**config.mk**
```make
export PLATFORM = asap7
export DESIGN_NAME = dma_engineer_arbiter
export DESIGN_NICKNAME = d
export VERILOG_FILES = /design/src/rtl/dma_engineer_arbiter_pkg.sv /design/src/rtl/dma_engineer_arbiter_rr_pick.sv /design/src/rtl/dma_engineer_arbiter.sv
export SDC_FILE = /design/constraint.sdc
export NUM_CORES = 1
export LEC_CHECK = 0
export ABC_AREA = 1
export BUFFER_PORTS_ARGS = -buffer_cell BUFx2_ASAP7_75t_R
export CORE_AREA = 1.5 1.5 43.4 43.6
export CORNER = BC
export DETAILED_ROUTE_END_ITERATION = 12
export DIE_AREA = 0 0 44.9 45.1
export HOLD_SLACK_MARGIN = 10.0
export SLEW_MARGIN = 40
export SYNTH_ARGS = -nofsm -noshare
export SYNTH_HDL_FRONTEND = slang
export SYNTH_SLANG_ARGS = --single-unit
```
**constraint.sdc**
```tcl
# times in ps, capacitances in fF
create_clock -name clk -period 4410 [get_ports clk]
set_input_delay 1102.5 -clock clk [delete_from_list [all_inputs] [get_ports clk]]
set_output_delay 1102.5 -clock clk [all_outputs]
set_load 0.5 [all_outputs]
```
**src/rtl/dma_engineer_arbiter_pkg.sv**
```systemverilog
// Shared definitions for the DMA engine arbiter.
// Contents:
//   state_t     - arbiter FSM states (IDLE, REQ, XFER)
//   DEF_ADDR_W  - default width of the start-address and length fields
//   DEF_DATA_W  - default width of the DMA data path
package dma_engineer_arbiter_pkg;

    localparam int DEF_ADDR_W = 27;
    localparam int DEF_DATA_W = 512;

    typedef enum logic [1:0] {
        ST_IDLE = 2'd0,
        ST_REQ  = 2'd1,
        ST_XFER = 2'd2
    } state_t;

endpackage

```
**src/rtl/dma_engineer_arbiter_rr_pick.sv**
```systemverilog
// Combinational round-robin selector.
// Picks the first set bit of req at or after ptr, wrapping modulo NUM_REQ.
// Ports:
//   req   [NUM_REQ-1:0]  request vector
//   ptr   [ID_W-1:0]     search start position (must be < NUM_REQ)
//   valid                at least one request bit is set
//   idx   [ID_W-1:0]     selected index (0 when valid is low)
module rr_pick #(
    parameter int NUM_REQ = 4,
    parameter int ID_W    = 2
) (
    input  logic [NUM_REQ-1:0] req,
    input  logic [ID_W-1:0]    ptr,
    output logic               valid,
    output logic [ID_W-1:0]    idx
);

    int          pos;
    logic [ID_W-1:0] pos_w;

    // Scan from the farthest offset to the nearest so that the nearest
    // set bit (relative to ptr) is the last one written and therefore wins.
    always_comb begin
        valid = 1'b0;
        idx   = '0;
        pos   = 0;
        pos_w = '0;
        for (int i = NUM_REQ - 1; i >= 0; i--) begin
            pos = int'(ptr) + i;
            if (pos >= NUM_REQ) begin
                pos = pos - NUM_REQ;
            end
            pos_w = ID_W'(pos);
            if (req[pos_w]) begin
                valid = 1'b1;
                idx   = pos_w;
            end
        end
    end

endmodule

```
**src/rtl/dma_engineer_arbiter.sv**
```systemverilog
// Round-robin arbiter sharing one DMA weight-fetch engine among NUM_REQ
// layer controllers. One requester is granted at a time; its start address
// and length are latched and forwarded to the engine, and the engine's data
// strobes are steered back to that requester only. Data is broadcast.
// Ports:
//   clk, rst                 clock, asynchronous active-high reset
//   req_req                  per-requester request level
//   req_start_addr/length    packed per-requester address/length (i*ADDR_W +: ADDR_W)
//   req_ack                  one-cycle acknowledge to the granted requester
//   req_dout_en/eop          steered data-valid / last-beat strobes
//   req_dout                 registered engine data, broadcast
//   dma_engineer_*           request/ack/address/length/data to and from the engine
//   busy                     FSM in REQ or XFER
//   grant_id                 current or most recent grant index
//   err_stray                sticky: engine beat seen while IDLE
// All outputs are registered.
module dma_engineer_arbiter
    import dma_engineer_arbiter_pkg::*;
#(
    parameter int NUM_REQ = 4,
    parameter int ID_W    = 2,
    parameter int ADDR_W  = DEF_ADDR_W,
    parameter int DATA_W  = DEF_DATA_W
) (
    input  logic                      clk,
    input  logic                      rst,
    input  logic [NUM_REQ-1:0]        req_req,
    input  logic [NUM_REQ*ADDR_W-1:0] req_start_addr,
    input  logic [NUM_REQ*ADDR_W-1:0] req_length,
    output logic [NUM_REQ-1:0]        req_ack,
    output logic [NUM_REQ-1:0]        req_dout_en,
    output logic [NUM_REQ-1:0]        req_dout_eop,
    output logic [DATA_W-1:0]         req_dout,
    output logic                      dma_engineer_req,
    input  logic                      dma_engineer_ack,
    output logic [ADDR_W-1:0]         dma_engineer_start_addr,
    output logic [ADDR_W-1:0]         dma_engineer_length,
    input  logic                      dma_engineer_dout_en,
    input  logic                      dma_engineer_dout_eop,
    input  logic [DATA_W-1:0]         dma_engineer_dout,
    output logic                      busy,
    output logic [ID_W-1:0]           grant_id,
    output logic                      err_stray
);

    state_t          state_reg;
    state_t          state_next;
    logic [ID_W-1:0] rr_ptr_reg;
    logic [ID_W-1:0] rr_ptr_next;
    logic            pick_valid;
    logic [ID_W-1:0] pick_idx;
    logic            beat_last;

    logic [ADDR_W-1:0] addr_arr [NUM_REQ];
    logic [ADDR_W-1:0] len_arr  [NUM_REQ];

    // Unpack the per-requester address/length fields.
    generate
        for (genvar gi = 0; gi < NUM_REQ; gi++) begin : g_unpack
            assign addr_arr[gi] = req_start_addr[gi*ADDR_W +: ADDR_W];
            assign len_arr[gi]  = req_length[gi*ADDR_W +: ADDR_W];
        end
    endgenerate

    rr_pick #(
        .NUM_REQ (NUM_REQ),
        .ID_W    (ID_W)
    ) u_rr_pick (
        .req   (req_req),
        .ptr   (rr_ptr_reg),
        .valid (pick_valid),
        .idx   (pick_idx)
    );

    // eop is only meaningful when qualified by dout_en.
    assign beat_last = dma_engineer_dout_en & dma_engineer_dout_eop;

    // Pointer moves just past the requester whose grant is ending.
    assign rr_ptr_next = (grant_id == ID_W'(NUM_REQ - 1)) ? '0 : grant_id + ID_W'(1);

    always_comb begin
        state_next = state_reg;
        case (state_reg)
            ST_IDLE: begin
                if (pick_valid) begin
                    state_next = ST_REQ;
                end
            end
            ST_REQ: begin
                // A one-beat transfer may finish in the very ack cycle.
                if (dma_engineer_ack) begin
                    state_next = beat_last ? ST_IDLE : ST_XFER;
                end
            end
            ST_XFER: begin
                if (beat_last) begin
                    state_next = ST_IDLE;
                end
            end
            default: begin
                state_next = ST_IDLE;
            end
        endcase
    end

    always_ff @(posedge clk or posedge rst) begin
        if (rst) begin
            state_reg               <= ST_IDLE;
            rr_ptr_reg              <= '0;
            grant_id                <= '0;
            dma_engineer_req        <= 1'b0;
            dma_engineer_start_addr <= '0;
            dma_engineer_length     <= '0;
            req_ack                 <= '0;
            req_dout_en             <= '0;
            req_dout_eop            <= '0;
            req_dout                <= '0;
            busy                    <= 1'b0;
            err_stray               <= 1'b0;
        end else begin
            state_reg        <= state_next;
            // Request and busy track the next state so they line up with it.
            dma_engineer_req <= (state_next == ST_REQ);
            busy             <= (state_next != ST_IDLE);
            req_dout         <= dma_engineer_dout;

            req_ack      <= '0;
            req_dout_en  <= '0;
            req_dout_eop <= '0;

            if (state_reg == ST_IDLE) begin
                if (pick_valid) begin
                    grant_id                <= pick_idx;
                    dma_engineer_start_addr <= addr_arr[pick_idx];
                    dma_engineer_length     <= len_arr[pick_idx];
                end
                // Beats with no grant are dropped and flagged.
                if (dma_engineer_dout_en) begin
                    err_stray <= 1'b1;
                end
            end else begin
                // Grant is committed: steer beats regardless of req_req.
                req_dout_en[grant_id]  <= dma_engineer_dout_en;
                req_dout_eop[grant_id] <= beat_last;
            end

            if ((state_reg == ST_REQ) && dma_engineer_ack) begin
                req_ack[grant_id] <= 1'b1;
            end

            if ((state_reg != ST_IDLE) && (state_next == ST_IDLE)) begin
                rr_ptr_reg <= rr_ptr_next;
            end
        end
    end

endmodule

```
==> impl_metrics.toml, run 1 <==
[run_status]
status = "complete, no violations"

[clock_network]
path_clk_slew_ps = 13
cts_htree_levels = 2
clk_latency_ps = 76
cts_buffer_depth = 3
clockRootBuffer = "BUFx8"
cts_sinks = 586
cts_setup_buffers = 0
cts.repair.resized = 0
cts_inserted_buffers = 36
cts_hold_buf = 0
cts_tree = "built"

[logic_synthesis]
synth-async-reset-ratio_pct = 100
syn_inst = 1844
netlist.area_leader.share_pct = 71.8
synth_comb_area_leader = "buffers and inverters"
ys_ff_latch = 586
synth.most_common_cell = "INVx1"
synth.largest_area_cell = "DFFASRHQNx1"
postSynthAreaPerCell_sq_um = 0.168
synthXorXnorAreaFrac_pct = 0.155
synth_ff_type = "DFFASRHQNx1"
ys_seq_area_share_pct = 71.8
synthesis.area_sq_um = 309
synth-adder-area-share_pct = 0
synth_compound_area_share_pct = 8.01
synthSimpleGateAreaFrac_pct = 8.86
yosysUniqueCellTypes = 25
ys_top_cells_by_area = "DFFASRHQNx1 (72%), INVx1 (9.8%), AOI21x1 (5.0%)"
yosysWarnings = 1
synth_common_cells = "INVx1 (692), DFFASRHQNx1 (586), AOI21x1 (132)"

[finish]
area_growth_pct = 48.3
largest_register_ffs = 512
layout-drive-gt1-share_pct = 39.0
top_regs = "req_dout x512, dma_engineer_length x27, dma_engineer_start_addr x27"
largest-register = "req_dout"
fin_nets = 4496
n_antenna_cell = 0

[timing]
drv_slew = 0
slew_headroom_pct = 42.3
rsz0062_at_grt = "no"
worstMarginPinSlew_ps = 185
final.min_clock_period_ps = 1405
finalSetupTns_ps = 0
finalSetupViolCount = 0
hold_viol_final = 0
finalCritPeriodShare_pct = 31.8
fmax_ghz = 0.712
clock_skew_ps = 6.84

[floorplan]
core_area_sq_um = 1750
die_height_um = 45.1
die_area_sq_um = 2020
die_x_um = 44.9
rows = 155
start_util_pct = 17.7
ioPinCount = 1320

[global_route]
overflow = 0
first_global_vias = 23097
grt_max_degree = 113
grt_use_total_pct = 9.45
grt_pass1_wl_mm = 21.1

[power]
internal_power_w = 0.000388
power_w = 0.000658
swShare_pct = 40.9
p_leak_nw = 191
pwr-share-clk_pct = 24.8
p_sw_w = 0.000269
combPwrFrac_pct = 44.2
power.density_cell_area_nw_per_um2 = 1430
peakVddDrop_mv = 0.820
pwr-share-seq_pct = 30.9

[worst_setup_path]
crit_fanout = 48
required_ps = 4467
crit_type = "in -> reg"
startpoint_type = "input pin"
critical_path_arrival_ps = 1461
end_kind = "flop"

[placed_design]
io_buffers = 1319
place_congestion = 0.675
dp_hpwl_mm = 14.4

[route]
drtIter0Drc = 404
ant_nets = 0
finalWirelength_mm = 16.6
vias_per_cell = 5.99
dr_total_vias = 25017
drtPass1Iterations = 4
remaining_drc_errors = 0
wl_per_cell_um = 3.97

[run]
timing.max_cap.violations = 0

[min_path]
hold_class = "reg -> reg"
==> worst max-delay path: stages <==
cell     delay, ps
BUFx2           13
INVx1           10
NOR2x1          10
OAI21x1         22
INVx1           15
NOR2x1          13
OAI21x1         13
NAND2x2         35
NAND2x2         71
BUFx3           54
OR2x2           31
NAND3x1          8
NAND2x1         14
==> kinds of logic (layout without fill, tap and decap cells) <==
kind of cell | after synthesis | after routing
other cells | 1 | 586
simple gates | 280 | 280
flops | 586 | 586
xor+xnor | 3 | 3
compound gates | 229 | 229
buf+inv | 745 | 2102
==> power by group through the flow <==
stage                     clock network, W  registers, W  logic, W
after floorplan                          0      0.000211  0.000215
after global placement                   0      0.000207  0.000285
after detailed placement                 0      0.000207  0.000288
after CTS                         0.000167      0.000204  0.000289
after global routing              0.000173      0.000204  0.000305
final                             0.000163      0.000203  0.000291
==> metal layers <==
layer,wire (um),track usage [%]
M2,4260,14.5
M3,6590,16.1
M4,3600,10.3
M5,2110,6.87
M6,0,0
M7,2,0
==> worst paths after layout <==
| path | endpoint | cells after the start | start | slack (ps) |
|---|---|---|---|---|
| setup / recovery | dma_engineer_length[23] | 13 | req_req[1] | 3005 |
| max in group asynchronous | req_dout[403] | 6 | rst | 3170 |
| hold / removal | err_stray | 2 | err_stray | 47 |
| min in group asynchronous | req_dout[447] | 2 | rst | 1033 |
| setup reg to reg | dma_engineer_length[23] | 11 | rr_ptr_reg[0] | 3923 |
| hold reg to reg | err_stray | 2 | err_stray | 47 |
==> per-stage QoR <==
step	hold slack, ps	setup slack, ps	instances	utilization [%]	instance area, sq um
global route	49.2	3003	4174	26.2	459
CTS	47.0	3027	4166	26.1	456
global placement	46.6	2949	4099	25.1	440
detailed placement	46.7	2947	4101	25.2	441
floorplan	44.9	2178	2429	-	335
finish	47.1	3005	4174	26.2	459
==> layout make-up <==
| type | instances | area [sq um] |
|---|---|---|
| Tie cell | 586 | 25.6 |
| Clock buffer | 49 | 12.7 |
| Clock inverter | 16 | 3.00 |
| Inverter | 695 | 30.5 |
| Fill cell | 7838 | 1290 |
| Timing Repair Buffer | 1342 | 101 |
| Multi-Input combinational cell | 512 | 52.9 |
| Tap cell | 388 | 11.3 |
| Sequential cell | 586 | 222 |
==> placed cells by master, fill, tap and decap left out, types with 3 or more instances in the layout <==
cell / Yosys / routed
INVx5: 0 / 4
OAI21x1: 30 / 30
BUFx8: 0 / 11
DFFASRHQNx1: 586 / 586
AO21x1: 65 / 65
INVx1: 692 / 691
BUFx3: 6 / 7
BUFx16f: 0 / 41
TIEHIx1: 1 / 586
INVx3: 1 / 4
AOI21x1: 132 / 132
NOR2x1: 88 / 88
NAND2x2: 2 / 5
OR2x2: 43 / 43
BUFx2: 39 / 1324
NAND2x1: 70 / 67
AND2x2: 9 / 9
NAND3x1: 34 / 34
AND3x1: 29 / 29
BUFx6f: 5 / 6
INVx4: 0 / 3
No activity file was read; power rests on OpenSTA's default activity.
==> run 2, diff against run 1 <==
==> constraint.sdc (replaced) <==
# times in ps, capacitances in fF
create_clock -name clk -period 1187 [get_ports clk]
set_input_delay 296.75 -clock clk [delete_from_list [all_inputs] [get_ports clk]]
set_output_delay 296.75 -clock clk [all_outputs]
set_load 0.5 [all_outputs]
==> impl_metrics.toml, run 2 (synthesized netlist as in run 1, its figures left out) <==
[worst_setup_path]
required_ps = 1244
critical_path_arrival_ps = 640
critPathMostFrequentCell = "OAI21x1"
r2r_setup_slack_ps = 721
end_kind = "flop"
r2r-start = "rr_ptr_reg[0]"
startpoint_type = "input pin"
slowest_stage = "OAI21x1"
crit_type = "in -> reg"
cp_top_family = "compound AO/OA/AOI/OAI gates"
crit_fanout = 24
slowest_delay_ps = 63
reg2reg_to = "dma_engineer_start_addr[20]"
cp_num_buf_inv = 5
reg2reg_depth = 13
path_cells = "BUFx2, INVx1, NOR2x1, OAI21x1, INVx1, NOR2x1, OAI21x1, NAND2x1, OAI21x1, BUFx3, BUFx16f, AOI21x1, AOI21x1, NAND2x1"

[global_route]
grt_max_degree = 80
overflow = 0
grt_pass1_wl_mm = 20.8
grt_use_total_pct = 9.24
first_global_vias = 23311

[finish]
final_common_cell = "BUFx2"
largest-register = "req_dout"
largest_register_ffs = 512
fin_nets = 4497
top_regs = "req_dout x512, dma_engineer_length x27, dma_engineer_start_addr x27"
area_growth_pct = 48.5
layout_common_cells = "BUFx2 (1,319), INVx1 (691), DFFASRHQNx1 (586), TIEHIx1 (586), AOI21x1 (132)"
stdcell_count = 4175
n_antenna_cell = 0
layout-drive-gt1-share_pct = 39.0

[timing]
clock_skew_ps = 7.33
hold_ws_ps = 47.5
fmax_ghz = 1.72
finalSetupViolCount = 0
finalSetupTns_ps = 0
finalCritPeriodShare_pct = 49.1
slew_headroom_pct = 36.9
final.min_clock_period_ps = 583
rsz0062_at_grt = "no"
drv_slew = 0
hold_viol_final = 0
worstMarginPinSlew_ps = 202

[route]
vias_per_cell = 6.01
finalWirelength_mm = 16.2
remaining_drc_errors = 0
wl_per_cell_um = 3.88
dr_total_vias = 25075
ant_nets = 0
drtIter0Drc = 419
drtPass1Iterations = 4

[power]
peakVddDrop_mv = 2.19
power.density_cell_area_nw_per_um2 = 5340
p_leak_nw = 191
power_w = 0.00245

[floorplan]
die_height_um = 45.1
core_area_sq_um = 1750
ioPinCount = 1320
start_util_pct = 17.7
rows = 155
die_area_sq_um = 2020
die_x_um = 44.9

[clock_network]
clockRootBuffer = "BUFx8"
cts_htree_levels = 2
cts_sinks = 586
cts_tree = "built"
cts_hold_buf = 0
cts_inserted_buffers = 35
cts.repair.resized = 0
clk_latency_ps = 77
cts_setup_buffers = 0
cts_buffer_depth = 3
path_clk_slew_ps = 14

[placed_design]
dp_cells = 4101
dp_hpwl_mm = 14.1
io_buffers = 1319
place_congestion = 0.646

[min_path]
whs_path_depth = 2
whs_endpoint = "err_stray"
min_from = "err_stray"
hold_class = "reg -> reg"

[run]
timing.max_cap.violations = 0

[run_status]
status = "complete, no violations"
-- run 2: cell types whose count changed in the layout (fill, tap and decap cells not counted), sizes merged --
cell	delta
INV	+4
CKINVDC	+1
BUF	-4
-- run 2: worst max-delay path by stage --
stage	depth (start not counted)	to	slack (ps)	start
after floorplan	1	busy	327	rst
after global placement	13	dma_engineer_start_addr[17]	536	req_req[1]
after detailed placement	13	dma_engineer_start_addr[20]	534	req_req[1]
after CTS	13	dma_engineer_start_addr[20]	617	req_req[1]
after global routing	14	dma_engineer_start_addr[20]	603	req_req[1]
final	14	dma_engineer_start_addr[20]	604	req_req[1]
-- run 2: power breakdown --
| group | switching [W] | internal (W) | total (W) |
|---|---|---|---|
| Clock | 0.000309 | 0.000307 | 0.000615 |
| Sequential | 0.0000489 | 0.000707 | 0.000756 |
| Combinational | 0.000648 | 0.000434 | 0.00108 |
| Total | 0.00101 | 0.00145 | 0.00245 |
-- run 2: tightest hold or removal path: cells and delay by family, from the launching register on --
family          cells  cell delay [ps]
flops               1               39
buf+inv             1                8
compound gates      1               13
-- run 2: layer usage --
metal | track usage (%) | share of wire [%] | wire length, um | vias to the layer above
M1 | - | - | - | 8352
M2 | 14.5 | 27 | 4300 | 13492
M3 | 15.8 | 40 | 6470 | 2371
M4 | 9.40 | 21 | 3350 | 838
M5 | 6.91 | 13 | 2090 | 14
M6 | 0 | 0 | 0 | 8
M7 | 0 | 0 | 0 | -
-- run 2: metrics by stage --
stage               cell area [sq um]  util, %  setup slack [ps]
CTS                               456     26.1               617
floorplan                         335        -               327
global placement                  440     25.1               536
detailed placement                440     25.1               534
finish                            459     26.2               604
global route                      459     26.2               603
-- run 2: cell type report --
class | count | area, sq um
clock inverter | 21 | 4.05
multi-input combinational | 512 | 52.9
tie | 586 | 25.6
clock buffer | 43 | 12.1
tap | 388 | 11.3
timing repair buffer | 1344 | 101
inverter | 695 | 30.5
sequential | 586 | 222
fill | 7887 | 1290
==> run 3, diff against run 2 <==
==> constraint.sdc (replaced) <==
# times in ps, capacitances in fF
create_clock -name clk -period 470 [get_ports clk]
set_input_delay 117.5 -clock clk [delete_from_list [all_inputs] [get_ports clk]]
set_output_delay 117.5 -clock clk [all_outputs]
set_load 0.5 [all_outputs]
==> impl_metrics.toml, run 3 (synthesized netlist as in run 1, its figures left out) <==
[run_status]
status = "complete, no violations"

[clock_network]
cts_sinks = 586
cts_inserted_buffers = 35
clockRootBuffer = "BUFx8"
cts_htree_levels = 2
cts_tree = "built"
cts_setup_buffers = 0
cts_hold_buf = 0
clk_latency_ps = 79
path_clk_slew_ps = 17
cts.repair.resized = 0
cts_buffer_depth = 3

[timing]
slew_headroom_pct = 44.6
clock_skew_ps = 8.84
rsz0062_at_grt = "no"
hold_viol_final = 0
finalSetupTns_ps = 0
fmax_ghz = 2.55
finalSetupViolCount = 0
worstMarginPinSlew_ps = 177
finalCritPeriodShare_pct = 83.3
final.min_clock_period_ps = 392
drv_slew = 0
hold_ws_ps = 32.1

[floorplan]
start_util_pct = 17.7
die_height_um = 45.1
ioPinCount = 1320
die_x_um = 44.9
core_area_sq_um = 1750
rows = 155
die_area_sq_um = 2020

[finish]
largest-register = "req_dout"
fin_nets = 4509
n_antenna_cell = 0
area_growth_pct = 48.2
final_common_cell = "BUFx2"
top_regs = "req_dout x512, dma_engineer_length x27, dma_engineer_start_addr x27"
layout_common_cells = "BUFx2 (1,325), INVx1 (691), DFFASRHQNx1 (586), TIEHIx1 (586), AOI21x1 (132)"
layout-drive-gt1-share_pct = 39.2
largest_register_ffs = 512

[global_route]
first_global_vias = 23602
grt_max_degree = 142
overflow = 0
grt_use_total_pct = 9.29
grt_pass1_wl_mm = 20.9

[route]
drtPass1Iterations = 3
finalWirelength_mm = 16.3
ant_nets = 0
dr_total_vias = 25457
wl_per_cell_um = 3.89
vias_per_cell = 6.08
drtIter0Drc = 464
remaining_drc_errors = 0

[run]
timing.max_cap.violations = 0

[worst_setup_path]
end_kind = "flop"
startpoint_type = "flop"
required_ps = 529
crit_fanout = 26
crit_type = "reg -> reg"
reg2reg_depth = 11
critical_path_arrival_ps = 451

[min_path]
hold_class = "in -> reg"
whs_path_depth = 1

[placed_design]
io_buffers = 1319
dp_hpwl_mm = 14.2
place_congestion = 0.689

[power]
peakVddDrop_mv = 4.89
p_leak_nw = 190
power.density_cell_area_nw_per_um2 = 13400
==> run 3: cell types whose count changed in the layout (fill, tap and decap cells not counted), moves of 2 or more <==
cell	change
BUFx8	-2
BUFx3	+11
BUFx16f	-8
INVx3	+2
BUFx6f	+9
INVx5	+2
INVx4	-5
BUFx2	+6
==> run 3: area by class of cell <==
| class | instances | area [sq um] |
|---|---|---|
| clock buffer | 46 | 11.9 |
| tap | 388 | 11.3 |
| sequential | 586 | 222 |
| multi-input combinational | 512 | 52.9 |
| timing repair buffer | 1356 | 101 |
| tie | 586 | 25.6 |
| clock inverter | 18 | 3.37 |
| inverter | 695 | 30.6 |
| fill | 7856 | 1290 |
==> run 3: metrics by stage <==
stage               setup slack, ps  std cells  util [%]  total power, W  area, sq um
CTS                            86.1       4185      26.1         0.00615          458
detailed placement             76.2       4121      25.3         0.00465          443
global route                   65.0       4187      26.2         0.00635          458
global placement               76.2       4121      25.3         0.00463          443
floorplan                      73.6       2429         -         0.00394          335
finish                         78.3       4187      26.2         0.00613          458
==> run 3: critical path: stages, from the launching register on <==
cell and delay [ps]:
DFFASRHQNx1 87, INVx1 47, NAND2x1 15, AOI21x1 15, NOR2x1 16, OAI21x1 23
NAND2x2 31, NAND2x2 28, BUFx3 29, OR2x2 25, NAND3x1 8, NAND2x1 11
==> run 3: power by group <==
| group | internal [W] | leakage, nW | switching [W] | total (W) |
|---|---|---|---|---|
| Sequential | 0.00178 | 69.6 | 0.000127 | 0.00191 |
| Combinational | 0.00106 | 107 | 0.00165 | 0.00271 |
| Clock | 0.000748 | 13.6 | 0.000758 | 0.00151 |
==> run 3: path summary, 6_finish.rpt <==
check,from,to,slack (ps)
setup / recovery,rr_ptr_reg[0],dma_engineer_length[22],78
hold / removal,dma_engineer_dout[370],req_dout[370],32
setup reg to reg,rr_ptr_reg[0],dma_engineer_length[22],78
hold reg to reg,err_stray,err_stray,47
max in group asynchronous,rst,req_dout[186],265
min in group asynchronous,rst,req_dout[105],55
==> run 3: metal layers <==
layer / share of wire (%) / track usage, % / up-vias / wire length, um
M1: - / - / 8376 / -
M2: 26 / 14.9 / 13631 / 4300
M3: 41 / 16.3 / 2565 / 6650
M4: 20 / 8.79 / 853 / 3290
M5: 12 / 6.65 / 22 / 2010
M6: 0.12 / 0.0941 / 10 / 19
M7: 0.13 / 0.103 / - / 21
